This design was run with modified .lib files in place of the original ASAP7 PDK's. Gate delays, capacitances and power were changed (see the excerpt below), so these are not the results of the original ASAP7. The PDK's .lef, .gds and wire RC files are unchanged.

`src/rtl/adc_bitslip_train_pkg.sv`:
```
// Shared definitions for the ADC lane word-alignment trainer.
// The TAP state is only present when ADC_TRAIN_TAPSCAN_EN is defined.
package adc_bitslip_train_pkg;

  typedef enum logic [2:0] {
    ST_IDLE   = 3'd0,
    ST_WAIT   = 3'd1,
    ST_CHECK  = 3'd2,
    ST_SLIP   = 3'd3,
`ifdef ADC_TRAIN_TAPSCAN_EN
    ST_TAP    = 3'd4,
`endif
    ST_LOCKED = 3'd5,
    ST_FAIL   = 3'd6
  } train_state_e;

  localparam int         DEF_DATA_W        = 4;
  localparam logic [3:0] DEF_TRAIN_PATTERN = 4'b0011;
  localparam int         DEF_SLIP_WAIT     = 3;
  localparam int         DEF_MATCH_CNT     = 16;

endpackage

```
`src/rtl/adc_match_cnt.sv`:
```
// Consecutive-match counter: clears on a mismatch or on clr, saturates at
// MATCH_CNT and reports hit while saturated.
module adc_match_cnt #(
  parameter int MATCH_CNT = 16
) (
  input  logic adc_clk_bufr,
  input  logic rst_sync_n,
  input  logic clr,
  input  logic en,
  input  logic match,
  output logic hit
);

  localparam int            CW  = $clog2(MATCH_CNT + 1);
  localparam logic [CW-1:0] TOP = CW'(MATCH_CNT);

  logic [CW-1:0] cnt;

  // Count matching words; any mismatch while enabled restarts the run.
  always_ff @(posedge adc_clk_bufr) begin
    if (!rst_sync_n) begin
      cnt <= '0;
    end else if (clr) begin
      cnt <= '0;
    end else if (en) begin
      if (!match)
        cnt <= '0;
      else if (cnt != TOP)
        cnt <= cnt + CW'(1);
    end
  end

  assign hit = (cnt == TOP);

endmodule

```
`src/rtl/adc_bitslip_train.sv`:
```
// Word-alignment trainer for one ADC lane in the adc_clk_bufr domain.
// Issues BITSLIP pulses until TRAIN_PATTERN is seen MATCH_CNT times in a row.
// Optional feature: define ADC_TRAIN_TAPSCAN_EN to step the data IODELAY after
// all bitslip positions fail; otherwise tap outputs are tied low.
//
//  state  | meaning
//  IDLE   | after reset, waiting for train_start
//  WAIT   | settle timer running after start/slip/tap step, data ignored
//  CHECK  | comparing data_in with TRAIN_PATTERN every cycle
//  SLIP   | bitslip pulse high this cycle
//  TAP    | iodelay_ce pulse high this cycle (tap-scan builds only)
//  LOCKED | lane aligned, train_done high
//  FAIL   | search exhausted, train_fail high
module adc_bitslip_train
  import adc_bitslip_train_pkg::*;
#(
  parameter int                DATA_W         = DEF_DATA_W,
  parameter logic [DATA_W-1:0] TRAIN_PATTERN  = DEF_TRAIN_PATTERN,
  parameter int                SLIP_WAIT      = DEF_SLIP_WAIT,
  parameter int                MATCH_CNT      = DEF_MATCH_CNT,
  parameter int                CNTVALUE_WIDTH = 5,
  parameter int                TAP_MAX        = 31
) (
  input  logic                       adc_clk_bufr,
  input  logic                       rst_sync_n,
  input  logic                       train_start,
  input  logic [DATA_W-1:0]          data_in,
  output logic                       bitslip,
  output logic                       iodelay_ce,
  output logic                       iodelay_inc,
  output logic [CNTVALUE_WIDTH-1:0]  tap_cnt,
  output logic [$clog2(DATA_W)-1:0]  slip_cnt,
  output logic                       train_done,
  output logic                       train_fail
);

  localparam int                   SLIP_W    = $clog2(DATA_W);
  localparam logic [SLIP_W-1:0]    SLIP_LAST = SLIP_W'(DATA_W - 1);
  localparam int                   TMR_W     = $clog2(SLIP_WAIT + 1);
  localparam logic [TMR_W-1:0]     TMR_LOAD  = TMR_W'(SLIP_WAIT - 1);

  train_state_e     state, state_nxt;
  logic [TMR_W-1:0] tmr;
  logic             hit;
  logic             match;

  assign match = (data_in == TRAIN_PATTERN);

  adc_match_cnt #(
    .MATCH_CNT (MATCH_CNT)
  ) u_match_cnt (
    .adc_clk_bufr (adc_clk_bufr),
    .rst_sync_n   (rst_sync_n),
    .clr          (train_start),
    .en           (state == ST_CHECK),
    .match        (match),
    .hit          (hit)
  );

  // Next-state decode; train_start overrides every state.
  always_comb begin
    state_nxt = state;
    if (train_start) begin
      state_nxt = ST_WAIT;
    end else begin
      case (state)
        ST_IDLE:   state_nxt = ST_IDLE;
        ST_WAIT:   if (tmr == '0) state_nxt = ST_CHECK;
        ST_CHECK: begin
          if (hit)
            state_nxt = ST_LOCKED;
          else if (!match) begin
            if (slip_cnt != SLIP_LAST)
              state_nxt = ST_SLIP;
            else
`ifdef ADC_TRAIN_TAPSCAN_EN
              state_nxt = (tap_cnt != CNTVALUE_WIDTH'(TAP_MAX)) ? ST_TAP : ST_FAIL;
`else
              state_nxt = ST_FAIL;
`endif
          end
        end
        ST_SLIP:   state_nxt = ST_WAIT;
`ifdef ADC_TRAIN_TAPSCAN_EN
        ST_TAP:    state_nxt = ST_WAIT;
`endif
        ST_LOCKED: state_nxt = ST_LOCKED;
        ST_FAIL:   state_nxt = ST_FAIL;
        default:   state_nxt = ST_IDLE;
      endcase
    end
  end

  // State register, settle down-counter, slip counter and registered status outputs.
  always_ff @(posedge adc_clk_bufr) begin
    if (!rst_sync_n) begin
      state      <= ST_IDLE;
      tmr        <= '0;
      slip_cnt   <= '0;
      bitslip    <= 1'b0;
      train_done <= 1'b0;
      train_fail <= 1'b0;
    end else begin
      state      <= state_nxt;
      bitslip    <= (state_nxt == ST_SLIP);
      train_done <= (state_nxt == ST_LOCKED);
      train_fail <= (state_nxt == ST_FAIL);

      if (state_nxt == ST_WAIT && (state != ST_WAIT || train_start))
        tmr <= TMR_LOAD;
      else if (tmr != '0)
        tmr <= tmr - TMR_W'(1);

      if (train_start)
        slip_cnt <= '0;
      else if (state_nxt == ST_SLIP)
        slip_cnt <= slip_cnt + SLIP_W'(1);
`ifdef ADC_TRAIN_TAPSCAN_EN
      else if (state_nxt == ST_TAP)
        slip_cnt <= '0;
`endif
    end
  end

`ifdef ADC_TRAIN_TAPSCAN_EN
  // IODELAY tap stepping: one increment pulse per TAP visit, saturating count.
  always_ff @(posedge adc_clk_bufr) begin
    if (!rst_sync_n) begin
      tap_cnt     <= '0;
      iodelay_ce  <= 1'b0;
      iodelay_inc <= 1'b0;
    end else begin
      iodelay_ce  <= (state_nxt == ST_TAP);
      iodelay_inc <= (state_nxt == ST_TAP);
      if (train_start)
        tap_cnt <= '0;
      else if (state_nxt == ST_TAP && tap_cnt != CNTVALUE_WIDTH'(TAP_MAX))
        tap_cnt <= tap_cnt + CNTVALUE_WIDTH'(1);
    end
  end
`else
  logic unused_tap_max;
  assign unused_tap_max = (TAP_MAX != 0);
  assign tap_cnt        = '0;
  assign iodelay_ce     = 1'b0;
  assign iodelay_inc    = 1'b0;
`endif

endmodule
```
`config.mk`:
```
export PLATFORM = asap7
export DESIGN_NAME = adc_bitslip_train
export DESIGN_NICKNAME = d
export VERILOG_FILES = /design/src/rtl/adc_bitslip_train_pkg.sv /design/src/rtl/adc_match_cnt.sv /design/src/rtl/adc_bitslip_train.sv
export SDC_FILE = /design/constraint.sdc
export NUM_CORES = 1
export LEC_CHECK = 0
export ABC_CLOCK_PERIOD_IN_PS = 470
export BUFFER_PORTS_ARGS = -buffer_cell BUFx4_ASAP7_75t_R
export CAP_MARGIN = 20
export CORE_ASPECT_RATIO = 1.25
export CORE_UTILIZATION = 45
export CORNER = WC
export DETAILED_ROUTE_END_ITERATION = 8
export PLACE_DENSITY = 0.71
export SYNTH_ARGS = -nofsm -noshare
export SYNTH_HDL_FRONTEND = slang
export SYNTH_SLANG_ARGS = --single-unit
export WC_NLDM_LIB_FILES = /design/modified/asap7sc7p5t_AO_RVT_SS_nldm_211120.lib /design/modified/asap7sc7p5t_INVBUF_RVT_SS_nldm_220122.lib /design/modified/asap7sc7p5t_OA_RVT_SS_nldm_211120.lib /design/modified/asap7sc7p5t_SIMPLE_RVT_SS_nldm_211120.lib /design/modified/asap7sc7p5t_SEQ_RVT_SS_nldm_220123.lib
```
`constraint.sdc`:
```
# times in ps, capacitances in fF
create_clock -name adc_clk_bufr -period 470 [get_ports adc_clk_bufr]
set_clock_uncertainty 5 [all_clocks]
set_input_delay 70.5 -clock adc_clk_bufr [delete_from_list [all_inputs] [get_ports adc_clk_bufr]]
set_output_delay 70.5 -clock adc_clk_bufr [all_outputs]
set_load 0.5 [all_outputs]
```
`asap7_excerpts/config.mk`:
```
# Some lines of asap7/config.mk
# A value set with ?= is a default, which the design's own settings replace.
export DONT_USE_CELLS          = *x1p*_ASAP7* *xp*_ASAP7*
export DONT_USE_CELLS          += SDF* ICG*
export IO_PLACER_H             ?= M4
export IO_PLACER_V             ?= M5
export PLACE_DENSITY ?= 0.60
export MIN_ROUTING_LAYER       ?= M2
export MIN_CLK_ROUTING_LAYER   ?= M4
export MAX_ROUTING_LAYER       ?= M7
```
`asap7_excerpts/tech.lef`:
```
# Some lines of asap7/lef/asap7_tech_1x_201209.lef
LAYER M1
  TYPE ROUTING ;
  DIRECTION VERTICAL ;
  PITCH 0.036 ;
  WIDTH 0.018 ;
END M1
LAYER M2
  TYPE ROUTING ;
  DIRECTION HORIZONTAL ;
  WIDTH 0.018 ;
  PITCH 0.045 0.036 ;
END M2
LAYER M3
  TYPE ROUTING ;
  DIRECTION VERTICAL ;
  PITCH 0.036 ;
  WIDTH 0.018 ;
END M3
LAYER M4
  TYPE ROUTING ;
  DIRECTION HORIZONTAL ;
  PITCH 0.048 ;
  WIDTH 0.024 ;
END M4
LAYER M5
  TYPE ROUTING ;
  DIRECTION VERTICAL ;
  PITCH 0.048 ;
  WIDTH 0.024 ;
END M5
LAYER M6
  TYPE ROUTING ;
  DIRECTION HORIZONTAL ;
  PITCH 0.064 ;
  WIDTH 0.032 ;
END M6
LAYER M7
  TYPE ROUTING ;
  DIRECTION VERTICAL ;
  PITCH 0.064 ;
  WIDTH 0.032 ;
  TYPE ROUTING ;
  DIRECTION VERTICAL ;
END M7
# Some lines of asap7/lef/asap7sc7p5t_28_R_1x_220121a.lef
SITE asap7sc7p5t
  CLASS CORE ;
  SIZE 0.054 BY 0.270 ;
END asap7sc7p5t
```
`asap7_excerpts/setRC.tcl`:
```
# Some lines of asap7/setRC.tcl
# kohm/um and fF/um, for estimates until the routed wires are extracted.
set_layer_rc -layer M2 -resistance 4.62311E-02 -capacitance 1.84542E-01
set_layer_rc -layer M3 -resistance 3.63251E-02 -capacitance 1.53955E-01
set_layer_rc -layer M4 -resistance 2.03083E-02 -capacitance 1.89434E-01
set_layer_rc -layer M5 -resistance 1.93005E-02 -capacitance 1.71593E-01
set_layer_rc -layer M6 -resistance 1.18619E-02 -capacitance 1.76146E-01
set_layer_rc -layer M7 -resistance 1.25311E-02 -capacitance 1.47030E-01
set_wire_rc -signal -resistance 3.23151E-02 -capacitance 1.73323E-01
set_wire_rc -clock -resistance 5.13971E-02 -capacitance 1.44549E-01
```
`asap7_excerpts/modified/cells.lib`:
```
/* modified .lib: these are not the original PDK's values */
/* An excerpt, not the whole library; the values are the modified ones that the flow read. Cells:
   for some kinds of gate, the type with the most instances after synthesis of the first run. Some
   cells of the worst setup path after synthesis of the first run are included. Some of that path's
   arcs have their delay table, with only the index points near the path's slews and loads. The
   other tables are samples, cut to their first index points. All files have the units and
   conditions of the first. Other cells, attributes and tables are omitted. */
/* /design/modified/asap7sc7p5t_AO_RVT_SS_nldm_211120.lib (modified) */
library (asap7sc7p5t_AO_RVT_SS_nldm_211120) {
  delay_model : table_lookup;
  capacitive_load_unit (1,ff);
  leakage_power_unit : "1pW";
  time_unit : "1ps";
  voltage_unit : "1V";
  nom_voltage : 0.63;
  lu_table_template (delay_template_7x7_x1) {
    variable_1 : input_net_transition;
    variable_2 : total_output_net_capacitance;
  }
  cell (AO32x1_ASAP7_75t_R) {
    area : 0.11664;
    leakage_power () {
      value : 673.117;
    }
    pin (Y) {
      direction : output;
      function : "(A1 * A2 * A3) + (B1 * B2)";
      timing () {
        related_pin : "A1";
        timing_sense : positive_unate;
        timing_type : combinational;
        cell_rise (delay_template_7x7_x1) {
          index_1 ("5, 10, 20");
          index_2 ("0.72, 1.44, 2.88");
          values ( \
            "29.5061, 34.8687, 44.2424", \
            "30.7474, 36.1238, 45.4655", \
            "33.5382, 38.9038, 48.2595" \
          );
        }
      }
    }
    pin (A1) {
      direction : input;
      capacitance : 0.504336;
    }
    pin (A2) {
      direction : input;
      capacitance : 0.413482;
    }
    pin (A3) {
      direction : input;
      capacitance : 0.465646;
    }
    pin (B1) {
      direction : input;
      capacitance : 0.448623;
    }
    pin (B2) {
      direction : input;
      capacitance : 0.402942;
    }
  }
}
/* /design/modified/asap7sc7p5t_INVBUF_RVT_SS_nldm_220122.lib (modified) */
library (asap7sc7p5t_INVBUF_RVT_SS_nldm_211120) {
  lu_table_template (delay_template_7x7_x1) {
    variable_1 : input_net_transition;
    variable_2 : total_output_net_capacitance;
  }
  cell (BUFx2_ASAP7_75t_R) {
    area : 0.0729;
    leakage_power () {
      value : 792.078;
    }
    pin (Y) {
      direction : output;
      function : "A";
    }
    pin (A) {
      direction : input;
      capacitance : 0.622995;
    }
  }
  cell (BUFx6f_ASAP7_75t_R) {
    area : 0.1458;
    pin (Y) {
      direction : output;
      function : "A";
      timing () {
        related_pin : "A";
        timing_sense : positive_unate;
        timing_type : combinational;
        cell_rise (delay_template_7x7_x1) {
          index_1 ("20, 40, 80");
          index_2 ("2.88, 5.76");
          values ( \
            "42.7881, 48.9483", \
            "53.5941, 59.715", \
            "68.8196, 75.2596" \
          );
        }
      }
    }
    pin (A) {
      direction : input;
      capacitance : 1.37667;
    }
  }
  cell (INVx1_ASAP7_75t_R) {
    area : 0.04374;
    leakage_power () {
      value : 438.438;
    }
    pin (Y) {
      direction : output;
      function : "!A";
      timing () {
        related_pin : "A";
        timing_sense : negative_unate;
        timing_type : combinational;
        cell_rise (delay_template_7x7_x1) {
          index_1 ("5, 10, 20");
          index_2 ("0.72, 1.44");
          values ( \
            "12.2213, 17.9867", \
            "14.3978, 20.2029", \
            "18.7083, 24.6354" \
          );
        }
      }
    }
    pin (A) {
      direction : input;
      capacitance : 0.567191;
    }
  }
}
/* /design/modified/asap7sc7p5t_OA_RVT_SS_nldm_211120.lib (modified) */
library (asap7sc7p5t_OA_RVT_SS_nldm_211120) {
  lu_table_template (delay_template_7x7_x1) {
    variable_1 : input_net_transition;
    variable_2 : total_output_net_capacitance;
  }
  power_lut_template (power_template_7x7_x1) {
    variable_1 : input_transition_time;
    variable_2 : total_output_net_capacitance;
  }
  cell (OA211x2_ASAP7_75t_R) {
    area : 0.11664;
    pin (Y) {
      direction : output;
      function : "(A1 * B * C) + (A2 * B * C)";
      timing () {
        related_pin : "A2";
        timing_sense : positive_unate;
        timing_type : combinational;
        cell_rise (delay_template_7x7_x1) {
          index_1 ("20, 40");
          index_2 ("1.44, 2.88");
          values ( \
            "36.5561, 42.2538", \
            "42.0843, 47.7668" \
          );
        }
      }
    }
    pin (A1) {
      direction : input;
      capacitance : 0.520396;
    }
    pin (A2) {
      direction : input;
      capacitance : 0.553613;
    }
    pin (B) {
      direction : input;
      capacitance : 0.419683;
    }
    pin (C) {
      direction : input;
      capacitance : 0.431429;
    }
  }
  cell (OA21x2_ASAP7_75t_R) {
    area : 0.10206;
    leakage_power () {
      value : 1222.88;
    }
    pin (Y) {
      direction : output;
      function : "(A1 * B) + (A2 * B)";
      internal_power () {
        related_pin : "B";
        when : "(!A1 * A2)";
        rise_power (power_template_7x7_x1) {
          index_1 ("5, 10, 20");
          index_2 ("1.44, 2.88");
          values ( \
            "0.14316, 0.149449", \
            "0.141157, 0.147224", \
            "0.137774, 0.143268" \
          );
        }
      }
    }
    pin (A1) {
      direction : input;
      capacitance : 0.589956;
    }
    pin (A2) {
      direction : input;
      capacitance : 0.624363;
    }
    pin (B) {
      direction : input;
      capacitance : 0.611349;
    }
  }
}
/* /design/modified/asap7sc7p5t_SIMPLE_RVT_SS_nldm_211120.lib (modified) */
library (asap7sc7p5t_SIMPLE_RVT_SS_nldm_211120) {
  lu_table_template (delay_template_7x7_x1) {
    variable_1 : input_net_transition;
    variable_2 : total_output_net_capacitance;
  }
  power_lut_template (power_template_7x7_x1) {
    variable_1 : input_transition_time;
    variable_2 : total_output_net_capacitance;
  }
  cell (AND2x4_ASAP7_75t_R) {
    area : 0.1458;
    pin (Y) {
      direction : output;
      function : "(A * B)";
      timing () {
        related_pin : "B";
        timing_sense : positive_unate;
        timing_type : combinational;
        cell_rise (delay_template_7x7_x1) {
          index_1 ("20, 40");
          index_2 ("2.88, 5.76, 11.52");
          values ( \
            "35.8297, 42.1619, 53.4276", \
            "42.7914, 49.1113, 60.3657" \
          );
        }
      }
    }
    pin (A) {
      direction : input;
      capacitance : 1.08621;
    }
    pin (B) {
      direction : input;
      capacitance : 1.04296;
    }
  }
  cell (AND3x1_ASAP7_75t_R) {
    area : 0.08748;
    leakage_power () {
      value : 1085.62;
    }
    pin (Y) {
      direction : output;
      function : "(A * B * C)";
      internal_power () {
        related_pin : "C";
        rise_power (power_template_7x7_x1) {
          index_1 ("5, 10, 20");
          index_2 ("0.72, 1.44, 2.88");
          values ( \
            "0.0767324, 0.0795839, 0.0825158", \
            "0.0749012, 0.0776893, 0.0806182", \
            "0.0723504, 0.0749619, 0.077828" \
          );
        }
      }
    }
    pin (A) {
      direction : input;
      capacitance : 0.625482;
    }
    pin (B) {
      direction : input;
      capacitance : 0.582692;
    }
    pin (C) {
      direction : input;
      capacitance : 0.581791;
    }
  }
  cell (NAND2x1_ASAP7_75t_R) {
    area : 0.08748;
    pin (Y) {
      direction : output;
      function : "(!A) + (!B)";
      timing () {
        related_pin : "B";
        timing_sense : negative_unate;
        timing_type : combinational;
        cell_fall (delay_template_7x7_x1) {
          index_1 ("40, 80");
          index_2 ("0.72, 1.44, 2.88");
          values ( \
            "25.5522, 32.8576, 44.3581", \
            "32.7087, 42.7299, 58.6326" \
          );
        }
      }
    }
    pin (A) {
      direction : input;
      capacitance : 1.01739;
    }
    pin (B) {
      direction : input;
      capacitance : 1.01689;
    }
  }
  cell (NAND3x1_ASAP7_75t_R) {
    area : 0.16038;
    leakage_power () {
      value : 399.211;
    }
    pin (Y) {
      direction : output;
      function : "(!A) + (!B) + (!C)";
    }
    pin (A) {
      direction : input;
      capacitance : 1.32583;
    }
    pin (B) {
      direction : input;
      capacitance : 1.28822;
    }
    pin (C) {
      direction : input;
      capacitance : 1.23121;
    }
  }
  cell (NOR2x1_ASAP7_75t_R) {
    area : 0.08748;
    leakage_power () {
      value : 689.79;
    }
    pin (Y) {
      direction : output;
      function : "(!A * !B)";
      timing () {
        related_pin : "A";
        timing_sense : negative_unate;
        timing_type : combinational;
        cell_rise (delay_template_7x7_x1) {
          index_1 ("5, 10, 20");
          index_2 ("0.72, 1.44, 2.88");
          values ( \
            "14.6419, 19.5245, 29.1832", \
            "16.3556, 21.2745, 30.9728", \
            "19.3223, 24.2779, 34.0352" \
          );
        }
      }
    }
    pin (A) {
      direction : input;
      capacitance : 1.04363;
    }
    pin (B) {
      direction : input;
      capacitance : 1.06078;
    }
  }
  cell (OR2x2_ASAP7_75t_R) {
    area : 0.08748;
    leakage_power () {
      value : 1143.66;
    }
    pin (Y) {
      direction : output;
      function : "(A) + (B)";
      timing () {
        related_pin : "A";
        timing_sense : positive_unate;
        timing_type : combinational;
        cell_rise (delay_template_7x7_x1) {
          index_1 ("5, 10");
          index_2 ("1.44, 2.88, 5.76");
          values ( \
            "25.9746, 31.2581, 40.8207", \
            "27.8496, 33.1281, 42.7208" \
          );
        }
      }
    }
    pin (A) {
      direction : input;
      capacitance : 0.41627;
    }
    pin (B) {
      direction : input;
      capacitance : 0.428402;
    }
  }
  cell (TIELOx1_ASAP7_75t_R) {
    area : 0.04374;
    leakage_power () {
      value : 1.30493;
    }
    pin (L) {
      direction : output;
      function : "0";
    }
  }
}
/* /design/modified/asap7sc7p5t_SEQ_RVT_SS_nldm_220123.lib (modified) */
library (asap7sc7p5t_SEQ_RVT_SS_nldm_220123) {
  lu_table_template (delay_template_7x7) {
    variable_1 : input_net_transition;
    variable_2 : total_output_net_capacitance;
  }
  power_lut_template (passive_power_template_7x1) {
    variable_1 : input_transition_time;
  }
  cell (DFFHQNx1_ASAP7_75t_R) {
    area : 0.2916;
    leakage_power () {
      value : 1920.43;
    }
    pin (QN) {
      direction : output;
      function : "IQN";
      timing () {
        related_pin : "CLK";
        timing_sense : non_unate;
        timing_type : rising_edge;
        cell_rise (delay_template_7x7) {
          index_1 ("5, 10, 20");
          index_2 ("2.88, 5.76");
          values ( \
            "143.365, 177.354", \
            "146.276, 180.259", \
            "152.185, 186.182" \
          );
        }
      }
    }
    pin (CLK) {
      direction : input;
      capacitance : 0.428772;
      internal_power () {
        when : "(!D * !QN)";
        fall_power (passive_power_template_7x1) {
          index_1 ("5, 10, 20");
          values ( \
            "0.464841, 0.462675, 0.458455" \
          );
        }
      }
    }
    pin (D) {
      direction : input;
      capacitance : 0.503737;
    }
    ff (IQN,IQNN) {
      clocked_on : "CLK";
      next_state : "!D";
    }
  }
}
```
# results with the modified .lib
; ---- After elaboration in Yosys (flattened, before gate mapping)
; Index checks and enable logic that the tools add are counted.
; W data, S select, Z words.
[classes]
bitwise_logic = 1
n_mux = 10
reduce_logical = 8
n_addsub = 3
eq_ne = 15
[ops]
columns = operator, n
row1 = $mux W3, 5
row2 = $pmux W3 S5, 1
row3 = $eq A3 B3 Y1 const B, 4
row4 = $mux W5, 2
row5 = $eq A3 B2 Y1 const B, 3
row6 = $eq A3 B1 Y1 const B, 2
row7 = $add A5 B1 Y5 const B, 1
row8 = $eq A5 B5 Y1 const B, 1
row9 = $ne A5 B5 Y1 const B, 1
row10 = $eq A4 B2 Y1 const B, 1
row11 = $mux W2, 2
row12 = $reduce_bool A2 Y1, 2
row13 = $reduce_or A2 Y1, 2
row14 = $ne A3 B1 Y1 const B, 1
row15 = $add A2 B1 Y2 const B, 1
row16 = $logic_not A2 Y1, 1
row17 = $ne A2 B1 Y1 const B, 1
row18 = $ne A2 B2 Y1 const B, 1
row19 = $reduce_and A2 Y1, 1
row20 = $sub A2 B1 Y2 const B, 1
row21 = $logic_and A1 B1 Y1, 1
row22 = $logic_or A1 B1 Y1, 1
row23 = $not A1 Y1, 1
[word_totals]
ff_bits = 15
output_inout_bits = 12

; ---- Depth between registers and ports, before layout
; Gate-level depths: netlist of the first run.
[depth]
ltp_word = 9
mapped_depth = 6
depth_no_buf = 5

; ---- Hierarchy
; Synthesis of the first run repeated with hierarchy kept, for this count alone.
[unflattened]
hier_cells = 112
hier_area_um2 = 13.297
[modules_own_cells]
columns = module, area_each_um2, instances, seq_area_each_um2, cells_per_inst
row1 = adc_bitslip_train, 8.733, 1, 2.916, 75
row2 = adc_match_cnt, 4.564, 1, 1.458, 37

; ---- Worst setup path after synthesis of the first run
; OpenSTA, ideal clock, no wires.
[synth_path]
path_type = register to register
start = reg u_match_cnt.cnt[0]
end = reg train_fail
setup_slack_ps = -9.2
setup_time_ps = 44.9
arrival_ps = 429.2
stages_incl_launch_ff = 7
cell_sequence = DFFHQNx1 AND4x2 NAND2x1 OAI21x1 OA211x2 BUFx6f AND2x4
[synth_via]
elab_chain_len = 5
[synth_rtl]
columns = element, line_no
row1 = start: declaration, adc_match_cnt.sv:17  ; logic [CW-1:0] cnt;
row2 = start signal: assignment, adc_match_cnt.sv:29  ; cnt <= cnt + CW'(1);
row3 = $eq A5 B5 Y1, adc_match_cnt.sv:33  ; assign hit = (cnt == TOP);
row4 = $mux W3, adc_bitslip_train.sv:70  ; if (hit)
row5 = $pmux W3 S5, adc_bitslip_train.sv:66  ; case (state)
row6 = $mux W3, adc_bitslip_train.sv:63  ; if (train_start) begin
row7 = $eq A3 B3 Y1, adc_bitslip_train.sv:107  ; train_fail <= (state_nxt == ST_FAIL);
row8 = end signal: assignment, adc_bitslip_train.sv:107
row9 = end: declaration, adc_bitslip_train.sv:34  ; output logic train_fail
; No other way between the ends.
; A chain may end at the register's enable or synchronous reset.

; ---- Worst setup path in the final report of the first run
[layout_path]
start = reg state[0]
end = reg u_match_cnt.cnt[4]
[layout_via]
elab_chain_len = 2
[layout_rtl]
columns = element, line_no
row1 = start: declaration, adc_bitslip_train.sv:42  ; train_state_e state, state_nxt;
row2 = start signal: assignment, adc_bitslip_train.sv:104  ; state <= state_nxt;
row3 = $eq A3 B2 Y1, adc_bitslip_train.sv:55  ; .en (state == ST_CHECK),
row4 = $reduce_and A2 Y1 (no line), --
; No other way between the ends.

; ---- Use of the excerpt's cells after synthesis of the first run
[synth_cell_usage]
columns = cell_type, n, area_um2
row1 = INVx1, 19, 0.831
row2 = DFFHQNx1, 15, 4.374
row3 = AND3x1, 10, 0.875
row4 = OA21x2, 9, 0.919
row5 = BUFx2, 7, 0.510
row6 = NOR2x1, 4, 0.350
row7 = OA211x2, 3, 0.350
row8 = AND2x4, 2, 0.292
row9 = AO32x1, 2, 0.233
row10 = OR2x2, 2, 0.175
row11 = NAND3x1, 1, 0.160
row12 = BUFx6f, 1, 0.146
row13 = NAND2x1, 1, 0.087
row14 = TIELOx1, 1, 0.044
row15 = types not in the excerpt (11), 25, 2.493
row16 = total, 102, 11.839

; ---- Worst setup path after synthesis of the first run, arc by arc
; OpenSTA, ideal clock, no wires.
[synth_launch]
path_type = register to register
launch_clk_at_ps = 0.0
[synth_path_arcs]
columns = cell_type, arc, edges, in_slew_ps, output_load_fF, arc_delay_ps, t_out_ps
row1 = DFFHQNx1, CLK->QN, rise->rise, 0.0, 4.90, 164.3, 164.3
row2 = AND4x2, B->Y, rise->rise, 137.9, 2.81, 96.6, 260.9
row3 = NAND2x1, B->Y, rise->fall, 43.9, 2.50, 42.7, 303.5
row4 = OAI21x1, B->Y, fall->rise, 49.9, 0.55, 15.5, 319.0
row5 = OA211x2, A2->Y, rise->rise, 22.2, 1.38, 36.9, 355.9
row6 = BUFx6f, A->Y, rise->rise, 20.5, 2.59, 42.4, 398.3
row7 = AND2x4, B->Y, rise->rise, 20.8, 0.50, 30.9, 429.2
[synth_path_end]
arrival_ps = 429.2
required_time_ps = 420.1
setup_slack_ps = -9.2

# results with the modified .lib
==> results of run 1 <==
-- power groups by stage --
stage | logic [uW] | registers [uW] | clock network [uW]
3_5_place_dp | 5.80 | 32.8 | 0
6_report | 5.90 | 31.5 | 13.1
4_1_cts | 5.83 | 31.5 | 13.5
2_1_floorplan | 4.66 | 32.8 | 0
5_1_grt | 6.21 | 31.6 | 14.4
3_3_place_gp | 5.75 | 32.8 | 0
-- registers in the layout, summed over array words and instances (netlist names) --
register / cells
bitslip: 1
slip_cnt: 2
state: 3
tmr: 2
train_done: 1
train_fail: 1
u_match_cnt.cnt: 5
-- placed cells by master (no fill, tap or decap), types with 3 or more instances in the layout --
master	n
BUFx4	10
BUFx2	9
TIELOx1	7
OA211x2	3
AND2x2	7
AND4x1	3
DFFHQNx1	15
OA21x2	9
OAI21x1	5
AND3x1	10
NOR2x1	4
INVx1	19
-- critical path: cells and delay by family (launching register included) --
| family | cells | cell delay, ps |
|---|---|---|
| AOI/OAI and AO/OA | 1 | 30 |
| and+or+nand+nor | 3 | 192 |
| DFF | 1 | 199 |
-- timing repair --
action / in CTS / in global routing
gates resized for setup: 0 / 2
setup endpoints to repair: 0 / 1
hold endpoints to repair: 0 / 0
-- final timing paths --
check | slack (ps) | depth (start not counted) | start | end
worst min register to register | 143 | 2 | slip_cnt[1] | slip_cnt[1]
worst max-delay path | 16 | 4 | state[0] | u_match_cnt.cnt[4]
worst min-delay path | 11 | 2 | rst_sync_n | slip_cnt[1]
worst max register to register | 16 | 4 | state[0] | u_match_cnt.cnt[4]
-- per-layer routing --
layer / wire [um] / global-route usage [%] / part of all wire, %
M4: 14 / 2.106 / 6.7
M5: 7 / 2.369 / 3.3
M3: 108 / 11.36 / 52
M2: 78 / 10.89 / 37
M7: 0 / 0 / 0
M6: 0 / 0 / 0
-- synthesized netlist by cell type, types with 2 or more instances --
master and n:
BUFx2 7, AND2x4 2, INVx1 19, AND3x1 10, NOR2x1 4, AND4x1 3, DFFHQNx1 15, OR3x1 2
AO32x1 2, OA21x2 9, OR2x2 2, AND2x2 7, OA211x2 3, OAI21x1 5, AO21x1 2
-- stage by stage --
stage / util, % / worst slack [ps] / total power, uW / hold WS (ps) / instance area [um2]
after global placement: 58.10 / 35.14 / 38.53 / 143.5 / 14.23
after CTS: 59.17 / 2.281 / 50.87 / 7.870 / 14.49
final: 59.29 / 16.34 / 50.51 / 10.92 / 14.52
after floorplan: - / 1.693 / 37.44 / 68.55 / 12.16
after detailed placement: 58.10 / 27.80 / 38.59 / 144.7 / 14.23
after global routing: 59.29 / 2.280 / 52.27 / 0.9095 / 14.52
-- cells by family (layout without fill, tap and decap cells) --
family	Yosys count	after routing	synth area share, %
DFF	15	15	36.95
AOI/OAI and AO/OA	23	23	21.06
buffers and inverters	28	41	13.18
and+or+nand+nor	35	35	28.45
other	1	7	0.3695
-- layout make-up --
type | instances | area (um2) | share of cell area [%]
clock buffers | 3 | 0.2187 | 1.506
well taps | 40 | 1.166 | 8.032
repair buffers | 17 | 1.575 | 10.84
inverters | 20 | 0.9185 | 6.325
multi-input cells | 58 | 5.919 | 40.76
clock inverters | 1 | 0.04374 | 0.3012
tie cells | 7 | 0.3062 | 2.108
flip-flops and latches | 15 | 4.374 | 30.12
==> reports/qor.csv, run 1 <==
stage,metric,value,unit
floorplan,Rows,20,
power_and_ir_drop,Peak VDD IR,1237,uV
drt,DRC violations left,0,
global_route,grt ovf,0,
drt,vias per inst,5.360,
synth,#FFs+latches synth,15,
timing,Fmax achieved,2.204,GHz
global_route,first-pass GRT wire length,353,um
clock_network,Post-CTS Setup Inserts,0,
synth,"Top FF cell, synth",DFFHQNx1,
critical_path,crit-path cells,AND3x1 > AND2x2 > AND4x1 > OA21x2,
power_and_ir_drop,combinational power share,11.7,%
place,GP Congestion,0.4926,
drt,Pre-antenna DRT Iters,2,
critical_path,CP max stage delay,199,ps
clock_network,clock sink count,15,
power_and_ir_drop,Int Pwr,37.34,uW
drt,Post-Route WL,209,um
critical_path,Crit Path Max Fanout,7,
power_and_ir_drop,Power Dens Cells,3479,nW/um2
clock_network,worst skew pair latency,112,ps
synth,top post-synthesis cells by area,"DFFHQNx1 (37%), OA21x2 (7.8%), AND3x1 (7.4%)",
timing,period utilization,96.52,%
synth,post-synthesis sequential area ratio,36.95,%
final_layout,share of layout cells above drive strength 1,40.50,%
power_and_ir_drop,Net Switching,13.06,uW
floorplan,initial core utilization,48.33,%
synth,yosys warns,1,
place,placed insts,157,
critical_path,startpoint types,flip-flop,
drt,post-DR wirelength/cell,1.298,um
floorplan,die outline width,6.587,um
final_layout,fin cells,161,
floorplan,Die Y,7.734,um
global_route,largest net degree at the start of global routing,10,
timing,max-slew violation count,0,
timing,final hold violations,0,
min_path,Hold Path Class,input port to flip-flop,
timing,Worst Tran Pin Value,144.6,ps
power_and_ir_drop,Switching Fraction,25.86,%
run,max_cap viols,0,
power_and_ir_drop,sequential share of power,62.4,%
synth,cell count after synthesis,102,
clock_network,"Clk pin slew, worst setup/hold paths",67,ps
final_layout,ant diodes,0,
clock_network,CTS tree,built,
timing,Tmin final,453.7,ps
critical_path,Crit path arrival time,533,ps
synth,fraction of registers with async set/reset,0,%
floorplan,boundary pin count,19,
clock_network,CTS root buffer,BUFx2,
final_layout,synth-to-layout area growth,22.66,%
timing,TNS Setup,0,ps
critical_path,Slowest cell on crit path,DFFHQNx1,
drt,number of DRC markers in iteration 0,6,
drt,vias post-DR,863,
floorplan,area of the die,50.94,um2
synth,syn_area_per_cell,0.1161,um2
final_layout,Fillers,150,
timing,Slew HR,54.82,%
critical_path,"Req. time, crit path",550,ps
drt,"antenna viol nets, final",0,
clock_network,CTS Buf Count,3,
synth,share of the synthesized area in the top cell type,36.95,%
timing,# setup viols final,0,
synth,post-synthesis cell area,11.84,um2
clock_network,clk buf depth,2,
critical_path,Setup CP Type,flip-flop to flip-flop,
global_route,gr usage total,5.489,%
power_and_ir_drop,Leakage,0.1119,uW
power_and_ir_drop,Clk pwr share,25.9,%
clock_network,hold_buf cts,0,
critical_path,critical path capture point type,flip-flop,
outcome,status,"finished, final reports clean",
place,port bufs,11,
place,post-DP HPWL,166.1,um
synth,Yosys cell types,25,
clock_network,H-tree levels,1,
global_route,vias in the first global route,849,
timing,RSZ-0062 raised after global routing,false,
synth,"area leader, netlist",DFFHQNx1,
final_layout,Layout Nets,129,
floorplan,Core Box Area,24.49,um2
No activity file was read; power rests on OpenSTA's default activity.
==> run 2: changes to the inputs <==
SETUP_SLACK_MARGIN = 20.0   (was default)
# results with the modified .lib
==> reports/qor.csv, run 2 (synthesized netlist as in run 1, its figures left out) <==
stage,metric,value,unit,change
floorplan,Rows,20,,unchanged
critical_path,Setup CP Type,flip-flop to flip-flop,,
final_layout,synth-to-layout area growth,26.48,%,
critical_path,Levels on crit path,6,,+2
place,port bufs,11,,unchanged
critical_path,worst setup path end,state[0],,
floorplan,die outline width,6.587,um,unchanged
timing,TNS Setup,0,ps,unchanged
drt,Post-Route WL,201,um,-3.8%
critical_path,worst r2r src,state[1],,
critical_path,Slowest cell on crit path,DFFHQNx1,,
critical_path,CP max stage delay,171,ps,-28 ps
power_and_ir_drop,Power Dens Cells,3404,nW/um2,-2.1%
clock_network,"Clk pin slew, worst setup/hold paths",69,ps,+2 ps
final_layout,Largest regs,"u_match_cnt.cnt: 5 flops, state: 3 flops",,
critical_path,crit path from,state[1],,
drt,vias per inst,5.331,,-0.54%
global_route,grt ovf,0,,unchanged
timing,Tmin final,448.1,ps,-5.516 ps
global_route,vias in the first global route,816,,-3.9%
global_route,largest net degree at the start of global routing,10,,unchanged
floorplan,area of the die,50.94,um2,unchanged
timing,RSZ-0062 raised after global routing,true,,
critical_path,Worst path top cell family by delay,flip-flops,,
min_path,Hold Path Class,input port to flip-flop,,
critical_path,Crit path arrival time,534,ps,about the same
floorplan,Die Y,7.734,um,unchanged
timing,# setup viols final,0,,unchanged
drt,Pre-antenna DRT Iters,3,,+1
critical_path,startpoint types,flip-flop,,
floorplan,boundary pin count,19,,unchanged
final_layout,"most common cell after layout, fill and taps aside",INVx1,,
power_and_ir_drop,Power Total,50.98,uW,+0.92%
critical_path,critical path capture point type,flip-flop,,
drt,post-DR wirelength/cell,1.233,um,-5.0%
global_route,first-pass GRT wire length,330,um,-6.5%
critical_path,Crit Path Max Fanout,4,,-3
critical_path,R2R cell count,6,,+2
clock_network,CTS root buffer,BUFx2,,
outcome,status,"finished, final reports clean",,
drt,DRC violations left,0,,unchanged
final_layout,share of layout cells above drive strength 1,43.09,%,+2.6 points
clock_network,worst skew pair latency,113,ps,about the same
place,GP Congestion,0.4960,,+0.69%
run,max_cap viols,0,,unchanged
power_and_ir_drop,Leakage,0.1199,uW,+7.1%
global_route,gr usage total,5.067,%,-0.42 points
final_layout,Layout Nets,131,,+1.6%
final_layout,Fillers,137,,-8.7%
critical_path,R2R Setup Slk,22,ps,+6 ps
critical_path,CP bufs+invs,1,,+1
final_layout,most frequent cells in the layout,"INVx1 (18), DFFHQNx1 (15), AND3x1 (9), OA21x2 (9), BUFx4 (9)",,
floorplan,Core Box Area,24.49,um2,unchanged
power_and_ir_drop,Peak VDD IR,1449,uV,+17%
timing,max-slew violation count,0,,unchanged
timing,period utilization,95.35,%,-1.2 points
drt,number of DRC markers in iteration 0,5,,-1
final_layout,number of flip-flops in the largest register,5,,unchanged
floorplan,initial core utilization,48.33,%,unchanged
place,post-DP HPWL,156.4,um,-5.8%
timing,Worst Tran Pin Value,144.1,ps,-0.5165 ps
final_layout,Top reg by flops,u_match_cnt.cnt,,
timing,Slew HR,54.98,%,+0.16 points
clock_network,CTS Buf Count,3,,unchanged
timing,final hold violations,0,,unchanged
final_layout,ant diodes,0,,unchanged
drt,"antenna viol nets, final",0,,unchanged
clock_network,CTS tree,built,,
critical_path,"Req. time, crit path",556,ps,+6 ps
clock_network,clk buf depth,2,,unchanged
critical_path,crit-path cells,BUFx3 > AND4x1 > AO21x1 > OAI21x1 > OR2x2 > AND2x2,,
timing,Fmax achieved,2.231,GHz,+1.2%
clock_network,H-tree levels,1,,unchanged
drt,vias post-DR,869,,+0.70%
critical_path,Crit Reg-Reg Endpoint,state[0],,
clock_network,hold_buf cts,0,,unchanged
clock_network,clock sink count,15,,unchanged
run 2: cell count changes in the layout (fill, tap and decap cells not counted), sizes merged:
cell  previous run  this run
BUF             20        22
run 2: worst min path at each step:
stage               cells past startpoint           to   startpoint
floorplan                               2       tmr[1]   rst_sync_n
global placement                        2  slip_cnt[1]  slip_cnt[1]
detailed placement                      2  slip_cnt[1]  slip_cnt[1]
CTS                                     2  slip_cnt[1]   rst_sync_n
global route                            2  slip_cnt[1]   rst_sync_n
finish                                  3       tmr[1]   rst_sync_n
run 2: area by class of cell:
type | count | area, um2 | area share (%)
clock buffer | 3 | 0.2187 | 1.461
clock inverter | 1 | 0.04374 | 0.2921
inverter | 20 | 0.9331 | 6.232
multi-input combinational | 58 | 6.094 | 40.70
sequential | 15 | 4.374 | 29.21
tap | 40 | 1.166 | 7.790
tie | 7 | 0.3062 | 2.045
timing repair buffer | 19 | 1.837 | 12.27
run 2: worst register-to-register path, stage delays in order, from the launching register on:
cell and delay, ps:
DFFHQNx1 171, BUFx3 79, AND4x1 34, AO21x1 35, OAI21x1 30, OR2x2 42, AND2x2 33
run 2: metrics by stage:
stage	instance area, um2	hold slack (ps)	utilization, %	setup slack [ps]	instances
finish	14.97	12.14	61.13	21.85	163
detailed placement	14.17	146.3	57.86	25.61	156
global route	14.97	7.793	61.13	7.536	163
CTS	14.59	11.39	59.58	15.13	161
global placement	14.17	144.0	57.86	28.35	156
floorplan	12.17	68.55	-	3.565	108
run 2: where the power goes:
group / switching (uW) / leakage (uW) / total [uW] / internal (uW)
Clock: 9.39 / 0.00141 / 13.2 / 3.77
Combinational: 3.33 / 0.0950 / 6.26 / 2.83
Sequential: 0.542 / 0.0235 / 31.6 / 31.0
run 2: what timing repair did:
| action | 4_1_cts | 5_1_grt |
|---|---|---|
| gates resized for setup | 3 | 7 |
| pin swaps | 2 | 4 |
| cloned | 0 | 0 |
| setup buffers | 1 | 2 |
| setup endpoints to repair | 5 | 10 |
run 2: routing by layer:
metal | track usage, % | wire [um] | up-vias
M4 | 2.443 | 16 | 12
M5 | 2.115 | 7 | 0
M6 | 0 | 0 | 0
M1 | - | - | 369
M2 | 9.660 | 75 | 447
M7 | 0 | 0 | -
M3 | 10.49 | 101 | 41
==> run 3: changes to the inputs <==
ABC_CLOCK_PERIOD_IN_PS = 540   (was 470)
PLACE_DENSITY = 0.69   (was 0.71)
clock period = 540 ps   (was 470 ps; I/O delays follow)
# results with the modified .lib
==> reports/qor.csv, run 3 (synthesized netlist as in run 1, its figures left out) <==
stage,metric,value,unit,change
timing,Slew HR,52.70,%,-2.3 points
final_layout,most frequent cells in the layout,"INVx1 (20), DFFHQNx1 (15), BUFx4 (11)",,
final_layout,"Core Util, Final",58.33,%,-2.8 points
clock_network,H-tree levels,1,,unchanged
drt,vias post-DR,840,,-3.3%
final_layout,number of flip-flops in the largest register,5,,unchanged
clock_network,CTS tree,built,,
final_layout,"most common cell after layout, fill and taps aside",INVx1,,
final_layout,Layout Nets,127,,-3.1%
floorplan,Die Y,7.734,um,unchanged
clock_network,clock sink count,15,,unchanged
final_layout,ant diodes,0,,unchanged
timing,RSZ-0062 raised after global routing,false,,
critical_path,critical path capture point type,flip-flop,,
power_and_ir_drop,Power Dens Cells,3060,nW/um2,-10%
drt,"antenna viol nets, final",0,,unchanged
outcome,status,"finished, final reports clean",,
floorplan,boundary pin count,19,,unchanged
place,setup slack after placement,55.44,ps,+29.83 ps
clock_network,CTS Buf Count,3,,unchanged
run,max_cap viols,0,,unchanged
global_route,grt ovf,0,,unchanged
clock_network,clk buf depth,2,,unchanged
critical_path,CP max stage delay,202,ps,+31 ps
drt,Post-Route WL,191,um,-5.0%
critical_path,startpoint types,flip-flop,,
timing,# setup viols final,0,,unchanged
floorplan,area of the die,50.94,um2,unchanged
power_and_ir_drop,Leakage,0.1094,uW,-8.8%
power_and_ir_drop,Power Total,43.73,uW,-14%
timing,max-slew violation count,0,,unchanged
floorplan,die outline width,6.587,um,unchanged
timing,final hold violations,0,,unchanged
drt,vias per inst,5.283,,-0.91%
timing,Tmin final,479.5,ps,+31.33 ps
drt,number of DRC markers in iteration 0,20,,+15
place,port bufs,11,,unchanged
floorplan,Rows,20,,unchanged
clock_network,hold_buf cts,0,,unchanged
drt,M3 wire length,91,um,-9.9%
drt,DR WL M4,14,um,-13%
clock_network,"Clk pin slew, worst setup/hold paths",66,ps,-3 ps
clock_network,CTS root buffer,BUFx2,,
drt,M2 wire length,75,um,unchanged
drt,Pre-antenna DRT Iters,3,,unchanged
final_layout,Largest regs,"u_match_cnt.cnt: 5 flops, state: 3 flops",,
global_route,vias in the first global route,799,,-2.1%
critical_path,Crit path arrival time,558,ps,+23 ps
floorplan,initial core utilization,48.33,%,unchanged
place,post-DP HPWL,151.1,um,-3.4%
drt,Top Metal Used,M5,,
min_path,Hold Path Class,input port to flip-flop,,
global_route,gr usage total,5.022,%,-0.044 points
timing,worst hold margin,21.98,ps,+9.848 ps
timing,Final WS setup,60.52,ps,+38.67 ps
critical_path,Crit Path Max Fanout,7,,+3
place,GP Congestion,0.4885,,-1.5%
final_layout,Fillers,143,,+4.4%
timing,Worst Tran Pin Value,151.3,ps,+7.293 ps
timing,TNS Setup,0,ps,unchanged
drt,post-DR wirelength/cell,1.201,um,-2.6%
final_layout,Top reg by flops,u_match_cnt.cnt,,
global_route,largest net degree at the start of global routing,10,,unchanged
critical_path,Worst path top cell family by delay,flip-flops,,
power_and_ir_drop,Peak VDD IR,1162,uV,-20%
critical_path,crit-path cells,AND3x1 > AO32x1 > OA21x2 > AND2x2,,
critical_path,Setup CP Type,flip-flop to flip-flop,,
final_layout,synth-to-layout area growth,20.69,%,
critical_path,"Req. time, crit path",618,ps,+62 ps
floorplan,Core Box Area,24.49,um2,unchanged
final_layout,share of layout cells above drive strength 1,37.82,%,-5.3 points
timing,Fmax achieved,2.086,GHz,-6.5%
critical_path,CP bufs+invs,0,,-1
critical_path,Slowest cell on crit path,DFFHQNx1,,
drt,DRC violations left,0,,unchanged
timing,period utilization,88.79,%,-6.6 points
clock_network,worst skew pair latency,111,ps,about the same
global_route,first-pass GRT wire length,323,um,-2.1%
run 3: cell types whose count changed in the layout (fill, tap and decap cells not counted), sizes merged:
cell / before / now
BUF: 22 / 18
run 3: per-layer routing:
| metal | vias up | GRT usage, % |
|---|---|---|
| M7 | - | 0 |
| M6 | 0 | 0 |
| M5 | 0 | 2.876 |
| M4 | 12 | 2.275 |
| M3 | 33 | 9.675 |
| M2 | 434 | 9.879 |
| M1 | 361 | - |
run 3: power by group:
| part | internal (uW) | leakage (uW) | switching [uW] |
|---|---|---|---|
| registers | 27.0 | 0.0235 | 0.462 |
| clock network | 3.27 | 0.00141 | 7.97 |
| logic | 2.21 | 0.0844 | 2.72 |
run 3: area by class of cell:
| cell class | count | area (um2) | share of cell area, % |
|---|---|---|---|
| clock buffer | 3 | 0.2187 | 1.531 |
| clock inverter | 1 | 0.04374 | 0.3061 |
| inverter | 20 | 0.9040 | 6.327 |
| multi-input combinational | 58 | 5.861 | 41.02 |
| sequential | 15 | 4.374 | 30.61 |
| tap | 40 | 1.166 | 8.163 |
| tie | 7 | 0.3062 | 2.143 |
| timing repair buffer | 15 | 1.414 | 9.898 |
run 3: per-stage QoR:
| stage | cell area [um2] | std cells |
|---|---|---|
| after detailed placement | 13.95 | 154 |
| after CTS | 14.22 | 158 |
| final | 14.29 | 159 |
| after floorplan | 12.10 | 108 |
| after global placement | 13.95 | 154 |
| after global routing | 14.29 | 159 |
run 3: worst paths after layout:
path | from | endpoint | slack (ps) | cells past startpoint
setup reg to reg | state[0] | bitslip | 61 | 4
hold / removal | rst_sync_n | slip_cnt[1] | 22 | 2
hold reg to reg | slip_cnt[1] | slip_cnt[1] | 141 | 2
setup / recovery | state[0] | bitslip | 61 | 4
run 3: worst reg2reg max path: stages (launching register included):
cell and delay [ps]:
DFFHQNx1 202, AND3x1 104, AO32x1 68, OA21x2 39, AND2x2 33
run 3: what timing repair did:
action | CTS | global route
setup buffers | 0 | 1
endpoints found under the setup margin | 0 | 1
gates resized for setup | 0 | 0
endpoints found under the hold margin | 0 | 0
